`src/rtl/segscan_decoder_if.sv`:
```
// Bus bundle between the 14-segment scan monitor and its reader.
// Optional SEGSCAN_ERRCNT_EN adds the saturating error counter output.
`timescale 1ns/1ps
interface segscan_decoder_if #(
  parameter int NDIG = 12,
  parameter int SEGW = 14,
  parameter int CW   = 7
);
  logic [NDIG-1:0] sel_in;
  logic [SEGW-1:0] segm_in;
  logic [3:0]      rd_idx;
  logic [CW-1:0]   rd_char;
  logic            frame_valid;
  logic            frame_ok;
  logic            err_scan;
  logic            err_glyph;
`ifdef SEGSCAN_ERRCNT_EN
  logic [7:0]      err_cnt;

  // Driver / reader side
  modport master (
    output sel_in, segm_in, rd_idx,
    input  rd_char, frame_valid, frame_ok, err_scan, err_glyph, err_cnt
  );

  // Decoder side
  modport slave (
    input  sel_in, segm_in, rd_idx,
    output rd_char, frame_valid, frame_ok, err_scan, err_glyph, err_cnt
  );
`else
  // Driver / reader side
  modport master (
    output sel_in, segm_in, rd_idx,
    input  rd_char, frame_valid, frame_ok, err_scan, err_glyph
  );

  // Decoder side
  modport slave (
    input  sel_in, segm_in, rd_idx,
    output rd_char, frame_valid, frame_ok, err_scan, err_glyph
  );
`endif
endinterface

```
`src/rtl/segscan_decoder.sv`:
```
// segscan_decoder: monitors a multiplexed 14-segment banner scan, decodes each
// glyph back to ASCII and assembles 12-digit frames in a shadow/committed
// double buffer. Scan-order and glyph errors are flagged as 1-cycle pulses.
// Optional feature macro: SEGSCAN_ERRCNT_EN (saturating 8-bit error counter).
`timescale 1ns/1ps
module segscan_decoder #(
  parameter int NDIG = 12,
  parameter int SEGW = 14,
  parameter int CW   = 7
) (
  input  logic               clk,
  input  logic               rst_n,
  segscan_decoder_if.slave   bus
);

  localparam int IW = 4;
  localparam logic [0:0]    ST_HUNT  = 1'b0;
  localparam logic [0:0]    ST_CAPT  = 1'b1;
  localparam logic [CW-1:0] CH_SPACE = CW'(7'h20);
  localparam logic [CW-1:0] CH_QMARK = CW'(7'h3F);

  // Stage-1 sample registers
  logic [NDIG-1:0] sel_q;
  logic [SEGW-1:0] segm_q;

  // Frame tracking state
  logic [0:0]      state_q, state_d;
  logic [IW-1:0]   exp_q, exp_d;
  logic            gerr_q, gerr_d;

  // Double buffer
  logic [CW-1:0]   shadow_q [NDIG];
  logic [CW-1:0]   commit_q [NDIG];

  // Registered outputs
  logic            frame_valid_q, frame_valid_d;
  logic            frame_ok_q, frame_ok_d;
  logic            err_scan_q, err_scan_d;
  logic            err_glyph_q, err_glyph_d;

  // Stage-2 decode results
  logic [CW-1:0]   glyph_char;
  logic            glyph_bad;
  logic            sel_onehot;
  logic [IW-1:0]   sel_idx;
  logic            wr_en;
  logic            commit;

  // Stage 1: register the raw scan bus so nothing downstream sees live inputs
  always_ff @(posedge clk or negedge rst_n) begin
    if (!rst_n) begin
      sel_q  <= '0;
      segm_q <= '0;
    end else begin
      sel_q  <= bus.sel_in;
      segm_q <= bus.segm_in;
    end
  end

  // Glyph lookup: segment pattern back to ASCII, '?' for anything unknown
  always_comb begin
    logic [6:0] g;
    g         = 7'h3F;
    glyph_bad = 1'b0;
    case (segm_q)
      14'b00000000000000: g = 7'h20;
      14'b11101111000000: g = 7'h41; // A
      14'b11110001010010: g = 7'h42; // B
      14'b10011100000000: g = 7'h43; // C
      14'b11110000010010: g = 7'h44; // D
      14'b10011110000000: g = 7'h45; // E
      14'b10001110000000: g = 7'h46; // F
      14'b01101111000000: g = 7'h48; // H
      14'b10010000010010: g = 7'h49; // I
      14'b01111000000000: g = 7'h4A; // J
      14'b00011100000000: g = 7'h4C; // L
      14'b11001111000000: g = 7'h50; // P
      14'b11001111000100: g = 7'h52; // R
      14'b10000000010010: g = 7'h54; // T
      14'b01111100000000: g = 7'h55; // U
      default:            glyph_bad = 1'b1;
    endcase
    glyph_char = glyph_bad ? CH_QMARK : CW'(g);
  end

  // Digit select checks: one-hot test and binary index of the set bit
  always_comb begin
    sel_onehot = (sel_q != '0) && ((sel_q & (sel_q - NDIG'(1))) == '0);
    sel_idx    = '0;
    for (int i = 0; i < NDIG; i++) begin
      if (sel_q[i]) sel_idx = IW'(i);
    end
  end

  // Scan-order FSM: decides capture, commit and error pulses for this sample
  always_comb begin
    state_d     = state_q;
    exp_d       = exp_q;
    gerr_d      = gerr_q;
    wr_en       = 1'b0;
    commit      = 1'b0;
    err_scan_d  = 1'b0;
    err_glyph_d = 1'b0;
    frame_ok_d  = frame_ok_q;

    // sel == 0 is a blanking slot: nothing moves
    if (sel_q != '0) begin
      case (state_q)
        ST_HUNT: begin
          if (!sel_onehot)          err_scan_d = 1'b1;
          else if (sel_idx == '0)   wr_en      = 1'b1;
        end
        default: begin
          if (sel_onehot && sel_idx == exp_q) begin
            wr_en = 1'b1;
          end else begin
            // Partial frame is abandoned; the offending sample is not reused
            err_scan_d = 1'b1;
            state_d    = ST_HUNT;
            exp_d      = '0;
            gerr_d     = 1'b0;
          end
        end
      endcase
    end

    if (wr_en) begin
      err_glyph_d = glyph_bad;
      // Digit 1 opens a fresh frame, so its glyph status restarts the flag
      gerr_d      = (sel_idx == '0) ? glyph_bad : (gerr_q | glyph_bad);
      state_d     = ST_CAPT;
      if (sel_idx == IW'(NDIG - 1)) begin
        commit     = 1'b1;
        exp_d      = '0;
        frame_ok_d = ~gerr_d;
      end else begin
        exp_d = sel_idx + IW'(1);
      end
    end

    frame_valid_d = commit;
  end

  // FSM state, per-frame glyph flag and output pulse registers
  always_ff @(posedge clk or negedge rst_n) begin
    if (!rst_n) begin
      state_q       <= ST_HUNT;
      exp_q         <= '0;
      gerr_q        <= 1'b0;
      frame_valid_q <= 1'b0;
      frame_ok_q    <= 1'b0;
      err_scan_q    <= 1'b0;
      err_glyph_q   <= 1'b0;
    end else begin
      state_q       <= state_d;
      exp_q         <= exp_d;
      gerr_q        <= gerr_d;
      frame_valid_q <= frame_valid_d;
      frame_ok_q    <= frame_ok_d;
      err_scan_q    <= err_scan_d;
      err_glyph_q   <= err_glyph_d;
    end
  end

  // Double buffer: shadow fills digit by digit, committed copy swaps in whole
  always_ff @(posedge clk or negedge rst_n) begin
    if (!rst_n) begin
      for (int i = 0; i < NDIG; i++) begin
        shadow_q[i] <= CH_SPACE;
        commit_q[i] <= CH_SPACE;
      end
    end else begin
      for (int i = 0; i < NDIG; i++) begin
        if (wr_en && sel_idx == IW'(i)) shadow_q[i] <= glyph_char;
        // The last digit goes straight into the committed copy with the rest
        if (commit) commit_q[i] <= (i == NDIG - 1) ? glyph_char : shadow_q[i];
      end
    end
  end

  assign bus.rd_char     = (bus.rd_idx < IW'(NDIG)) ? commit_q[bus.rd_idx] : CH_SPACE;
  assign bus.frame_valid = frame_valid_q;
  assign bus.frame_ok    = frame_ok_q;
  assign bus.err_scan    = err_scan_q;
  assign bus.err_glyph   = err_glyph_q;

`ifdef SEGSCAN_ERRCNT_EN
  logic [7:0] err_cnt_q, err_cnt_d;

  // Saturating count of cycles carrying any error pulse
  always_comb begin
    err_cnt_d = err_cnt_q;
    if ((err_scan_d || err_glyph_d) && err_cnt_q != 8'hFF) err_cnt_d = err_cnt_q + 8'd1;
  end

  // Error counter register
  always_ff @(posedge clk or negedge rst_n) begin
    if (!rst_n) err_cnt_q <= 8'h00;
    else        err_cnt_q <= err_cnt_d;
  end

  assign bus.err_cnt = err_cnt_q;
`endif

endmodule

```
`src/flat_wrapper.sv`:
```
// flat-port wrapper written by rule: the top's interface ports become plain ports
module segscan_decoder_flat 
#(
  parameter int NDIG = 12,
  parameter int SEGW = 14,
  parameter int CW   = 7
)
  (clk, rst_n, bus_sel_in, bus_segm_in, bus_rd_idx, bus_rd_char, bus_frame_valid, bus_frame_ok, bus_err_scan, bus_err_glyph);
  segscan_decoder_if #(.NDIG(NDIG), .SEGW(SEGW), .CW(CW)) bus_i ();
  input  logic clk;
  input  logic rst_n;
  input wire logic [$bits(bus_i.sel_in)-1:0] bus_sel_in;
  input wire logic [$bits(bus_i.segm_in)-1:0] bus_segm_in;
  input wire logic [$bits(bus_i.rd_idx)-1:0] bus_rd_idx;
  output wire logic [$bits(bus_i.rd_char)-1:0] bus_rd_char;
  output wire logic [$bits(bus_i.frame_valid)-1:0] bus_frame_valid;
  output wire logic [$bits(bus_i.frame_ok)-1:0] bus_frame_ok;
  output wire logic [$bits(bus_i.err_scan)-1:0] bus_err_scan;
  output wire logic [$bits(bus_i.err_glyph)-1:0] bus_err_glyph;
  assign bus_i.sel_in = bus_sel_in;
  assign bus_i.segm_in = bus_segm_in;
  assign bus_i.rd_idx = bus_rd_idx;
  assign bus_rd_char = bus_i.rd_char;
  assign bus_frame_valid = bus_i.frame_valid;
  assign bus_frame_ok = bus_i.frame_ok;
  assign bus_err_scan = bus_i.err_scan;
  assign bus_err_glyph = bus_i.err_glyph;
  segscan_decoder #(.NDIG(NDIG), .SEGW(SEGW), .CW(CW)) u_core (.clk(clk), .rst_n(rst_n), .bus(bus_i));
endmodule
```
`config.mk`:
```
export PLATFORM = asap7
export DESIGN_NAME = segscan_decoder_flat
export DESIGN_NICKNAME = d
export VERILOG_FILES = /design/src/rtl/segscan_decoder_if.sv /design/src/rtl/segscan_decoder.sv /design/src/flat_wrapper.sv
export SDC_FILE = /design/constraint.sdc
export NUM_CORES = 1
export LEC_CHECK = 0
export ABC_CLOCK_PERIOD_IN_PS = 690
export BUFFER_PORTS_ARGS = -buffer_cell BUFx3_ASAP7_75t_R
export CAP_MARGIN = 5
export CORE_UTILIZATION = 30
export CORNER = WC
export DETAILED_ROUTE_END_ITERATION = 12
export PLACE_DENSITY = 0.54
export RECOVER_POWER = 25
export SLEW_MARGIN = 10
export SYNTH_ARGS = -nofsm -noshare
export SYNTH_HDL_FRONTEND = slang
export SYNTH_SLANG_ARGS = --single-unit
```
`constraint.sdc`:
```
# times in ps, capacitances in fF
create_clock -name clk -period 690 [get_ports clk]
set_clock_uncertainty 15 [all_clocks]
set_input_delay 138 -clock clk [delete_from_list [all_inputs] [get_ports clk]]
set_output_delay 138 -clock clk [all_outputs]
set_load 2 [all_outputs]
```
* After elaboration in Yosys (flattened, before gate mapping)
Cells that the tools add are included.
** Cells by class
- Bitwise operators :: 4
- Equal/unequal tests :: 27
- $lt $le $gt $ge :: 2
- Reduce and logical (&&, ||, !) cells :: 22
- Mux-type cells :: 43
- Add/subtract/negate cells :: 2
** Operators with widths (count)
- 14-bit equality test (second input constant) :: 10
- 7-bit case mux with 15 select lines :: 1
- 14-bit by 13-bit equality test with 1-bit output (second input constant) :: 3
- 4-bit 2-to-1 mux :: 9
- 7-bit binary-select mux with 4-bit select :: 1
- 7-bit 2-to-1 mux :: 4
- 1-bit 2-to-1 mux :: 22
- 4-bit by 3-bit equality test with 1-bit output (second input constant) :: 4
- 4-bit equality test (second input constant) :: 4
- 15-bit OR reduction :: 1
- 14-bit by 11-bit equality test with 1-bit output (second input constant) :: 1
- 14-bit logical NOT :: 1
- 1-bit logical AND :: 13
- 12-bit bitwise AND :: 1
- 12-bit logical NOT :: 1
- 3-bit 2-to-1 mux :: 4
- 12-bit nonzero test :: 1
- 12-bit by 1-bit subtractor with 12-bit output (second input constant) :: 1
- 4-bit by 2-bit equality test with 1-bit output (second input constant) :: 2
- 5-bit >= comparator (second input constant) :: 1
- 4-bit inverter with 5-bit output :: 1
- 4-bit by 1-bit adder with 4-bit output (second input constant) :: 1
- 4-bit by 1-bit equality test with 1-bit output (second input constant) :: 1
- 4-bit equality test :: 1
- other kinds (9) :: 11
** Storage, ports and cells
- Word-level logic and storage cells :: 132
- Input port bits :: 32
- Bits in registers :: 197
- Output and inout bits :: 11

* Logic depth before layout (Yosys ltp)
- Depth after elaboration :: 18
- Depth in mapped cells :: 12
- Mapped depth without buffers :: 8

* Worst setup path after synthesis
No wires, ideal clock.
- Kind :: flip-flop to flip-flop
- From :: register u_core.segm_q[12]
- To :: register u_core.shadow_q[30] (netlist name)
- Path buffers :: 2
- Data arrival time :: 539.4 ps
- Period minus slack after synthesis :: 588.9 ps
- Setup time :: 34.5 ps
- Data required time :: 640.5 ps
- Path slack :: 101.1 ps
- Stages on the path, launching flop included :: 10
- Path through :: DFFASRHQNx1 -> AND4x1 -> AND3x1 -> AO32x1 -> OR3x1 -> OR5x1 -> BUFx3 -> OAI21x1 -> BUFx3 -> OA21x2
** Between the ends
- Word-level cells in the longest chain between the ends :: 3
- Elaborated cells on any way between the ends :: 18
- Those cells by class :: eq/ne (14); mux (2); reduce/logical (2)
** Ends and longest elaborated chain
- from (decl) :: line segscan_decoder.sv:24 : logic [SEGW-1:0] segm_q;
- from (signal assigned) :: line segscan_decoder.sv:56 : segm_q <= bus.segm_in;
- 14-bit by 13-bit equality test with 1-bit output, or another cell as far along :: line segscan_decoder.sv:65 : case (segm_q)
- 7-bit case mux with 15 select lines or 15-bit OR reduction (tied branches)
- 7-bit 2-to-1 mux (*) :: line segscan_decoder.sv:83 : glyph_char = glyph_bad ? CH_QMARK : CW'(g);
- to (signal, indexed assignment) :: line segscan_decoder.sv:174 : if (wr_en && sel_idx == IW'(i)) shadow_q[i] <= glyph_char;
- to (decl) :: line segscan_decoder.sv:32 : logic [CW-1:0] shadow_q [NDIG];
Mark *: on every way between the ends. The rest lies on a longest branch, timed or not.
A chain may end at the register's enable or synchronous reset.

* Worst setup path after layout
- From :: register u_core.segm_q[11]
- To :: register u_core.shadow_q[33] (netlist name)
The elaborated chain is that of the path after synthesis.

==> flow_summary.yaml <==
yosys:
  synth_area_leaders: "DFFASRHQNx1 51%, AO21x1 8.4%, OA21x2 7.9%"
  yosys.cell_types.count: 38
  synth_adder_area_share_pct: 0
  syn_inst: 998
  synthMostInstantiatedCell: "DFFASRHQNx1"
  xor_xnor_fraction_of_synth_area_pct: 0.219
  simple_logic_cell_fraction_of_the_synthesized_area_pct: 12.5
  synth_area_per_inst_um2: 0.147
  synth_compound_area_share_pct: 27.8
  ys_ff_latch: 197
  async_flop_share_pct: 100
  synth_comb_area_leader: "compound AO/OA/AOI/OAI gates"
  synth-main-ff-cell: "DFFASRHQNx1"
  synth.cells.most_frequent: "197 x DFFASRHQNx1, 141 x INVx1, 140 x AO21x1"
  yosys_warnings: 1
  synth_top_cell_by_area: "DFFASRHQNx1"
  post-synth-top-area-fraction_pct: 51.0
  sequential_fraction_of_the_synthesis_area_pct: 51.0
  synth.cell_area_um2: 146
worst_setup_path:
  path_class: "reg2reg"
  timing.critical_path.arrival_ps: 719
  rr_endpoint: "u_core.shadow_q[33]"
  worst_setup_path_start_kind: "flop"
  worst-path-max-fanout: 24
  setup.worst_path.end_class: "flop"
  rr_worst_depth: 8
  critical_path_required_ps: 754
  worstReg2RegStart: "u_core.segm_q[11]"
  rrSetupSlack_ps: 36
floorplan:
  floorplan.core_area_um2: 482
  chip_height_um: 24.1
  io_pins: 43
  die-area_um2: 580
  floorplan.initialDensity_pct: 30.4
  floorplan.die.width_um: 24.1
  rows: 81
power_and_ir_drop:
  share_of_power_burned_in_registers_pct: 34.4
  pwr-share-comb_pct: 8.3
  total_power_mw: 0.454
  clkPwrFrac_pct: 57.4
  net-switching-power_mw: 0.137
  p_leak_nw: 1900
  power_internal_mw: 0.315
  power.share.switching_pct: 30.2
  worst_ir_drop_on_vdd_v: 0.00193
  power_density_nw_per_um2: 2670
clock_network:
  cts.repair_timing.setup_buffer_count: 0
  cts_clk_pin_slew_worst_paths_ps: 20
  tritoncts: "done"
  clk_path_buf_depth: 2
  clock_latency_ps: 118
  cts_htree_levels: 4
  clock_sink_count: 197
  cts_inserted_buffers: 17
  clock_root_buffer: "BUFx8"
sta:
  worst-slew-pin-transition_ps: 582
  worst_slew_margin_rel_pct: -81.9
  slew_violations: 75
  layout_worst_path_cycle_share_pct: 94.8
  finalSetupViolations: 0
  report.final.hold_viol_count: 0
  setup_ws_ps: 35.6
  setup_total_negative_slack_ps: 0
  min_period_ps: 654
  unrepaired_setup_endpoints_after_global_routing: "no"
  fmaxAchievable_ghz: 1.53
  hold_ws_ps: 11.1
drt:
  drt_iter0_drc: 237
  drc: 0
  dr.pass1.iters: 4
  wl_per_cell_um: 2.24
  finalWirelength_um: 3210
  num_vias: 9983
  avgViaCountPerCell: 6.98
  number_of_nets_with_antenna_violations_after_routing: 0
place:
  routabilityCongestion: 0.550
  detailedPlacementHpwl_um: 2270
  io_buffer_count: 42
  pre_cts_slack_ps: 42.7
global_route:
  vias_in_the_first_global_route: 8799
  grt_overflow: 0
  grt_util_overall_pct: 6.77
  global_route_wire_length_before_repair_um: 4960
  largest_net_degree_at_the_start_of_global_routing: 75
finish:
  insertedDiodeCount: 0
  syn2layout_area_growth_pct: 16.3
  layout.nets: 1287
  layout-drive-gt1-share_pct: 26.5
min_path:
  hp-start: "bus_sel_in[11]"
  hp-class: "in2reg"
  min_delay_worst_endpoint: "u_core.sel_q[11]"
  timing.hold.worst_path_depth: 1
outcome:
  outcome: "finished, violations left"
  violations: "max-slew violations"
job:
  maxCapViolations: 0
[area by class of cell]
| type | instances | area [um2] |
|---|---|---|
| clock buffer | 20 | 5.79 |
| clock inverter | 12 | 1.37 |
| fill | 2324 | 312 |
| inverter | 142 | 6.23 |
| multi-input combinational | 588 | 59.3 |
| sequential | 197 | 74.7 |
| tap | 162 | 4.72 |
| tie | 197 | 8.62 |
| timing repair buffer | 112 | 9.58 |
[cells by family (layout without fill, tap and decap cells)]
kind of cell	count (synthesis)	in the layout
compound gates	394	394
buf+inv	212	286
flops	197	197
simple gates	192	192
xor+xnor	2	2
other cells	1	197
[metrics by stage]
stage	util, %	cells	instance area [um2]
2_1_floorplan	-	1194	155
3_3_place_gp	33.6	1373	162
3_5_place_dp	33.6	1373	162
4_1_cts	35.4	1426	170
5_1_grt	35.3	1430	170
6_report	35.3	1430	170
[routing by layer]
layer | vias to the layer above | GRT usage (%) | routed length, um
M1 | 3721 | - | -
M2 | 5800 | 16.6 | 1350
M3 | 428 | 13.5 | 1590
M4 | 34 | 1.76 | 221
M5 | 0 | 1.25 | 44
M6 | 0 | 0 | 0
M7 | - | 0 | 0
[power by group through the flow]
stage	logic, mW	registers (mW)	clock network [mW]
floorplan	0.0239	0.159	0
global placement	0.0366	0.160	0
detailed placement	0.0366	0.160	0
CTS	0.0382	0.156	0.264
global route	0.0402	0.156	0.272
finish	0.0376	0.156	0.261
[registers in the layout, indices dropped and copies added (netlist names)]
register,count
u_core.state_q,1
u_core.sel_q,12
u_core.bus.frame_ok,1
u_core.shadow_q,77
u_core.commit_q,84
u_core.segm_q,14
u_core.exp_q,4
u_core.gerr_q,1
u_core.bus.err_glyph,1
u_core.bus.err_scan,1
u_core.bus.frame_valid,1
[worst max-delay path, stage by stage (launching register included)]
cell	delay (ps)
DFFASRHQNx1	120
NOR3x1	44
AND5x1	56
AO31x2	38
OR3x1	54
OR5x1	123
BUFx3	93
AND3x1	47
AOI21x1	18
[layout by cell type, fill, tap and decap left out, drive strengths merged]
cell type    n
NOR3         4
AND4        19
AO32         7
AO31         2
XNOR2        1
XOR2         1
AO221        1
OA21       113
NOR2        11
AND5         4
OA211       50
OAI21       21
TIEHI      197
BUF        132
DFFASRHQN  197
OA22         1
AND2        10
OA33         1
OR5          1
OR2          1
NAND2       57
AO33         1
NAND3        3
INV        153
AO22         1
AND3        73
AO21       140
OR3          9
CKINVDC      1
OAI22        1
AOI21       55
[worst max-delay path by stage]
stage / from / to / slack, ps / cells after the start
finish: u_core.segm_q[11] / u_core.shadow_q[33] / 36 / 8
global route: u_core.segm_q[11] / u_core.shadow_q[33] / 18 / 8
CTS: u_core.segm_q[11] / u_core.shadow_q[33] / 36 / 8
detailed placement: u_core.segm_q[11] / u_core.shadow_q[12] / 43 / 8
global placement: u_core.segm_q[11] / u_core.shadow_q[33] / 47 / 8
floorplan: u_core.segm_q[12] / u_core.shadow_q[30] / 101 / 9
[what timing repair did]
action	CTS	global route
endpoints found under the setup margin	0	0
resized for setup	0	0
hold buffers	21	4
hold endpoints to repair	21	4
Power figures use the tool's default switching activity.
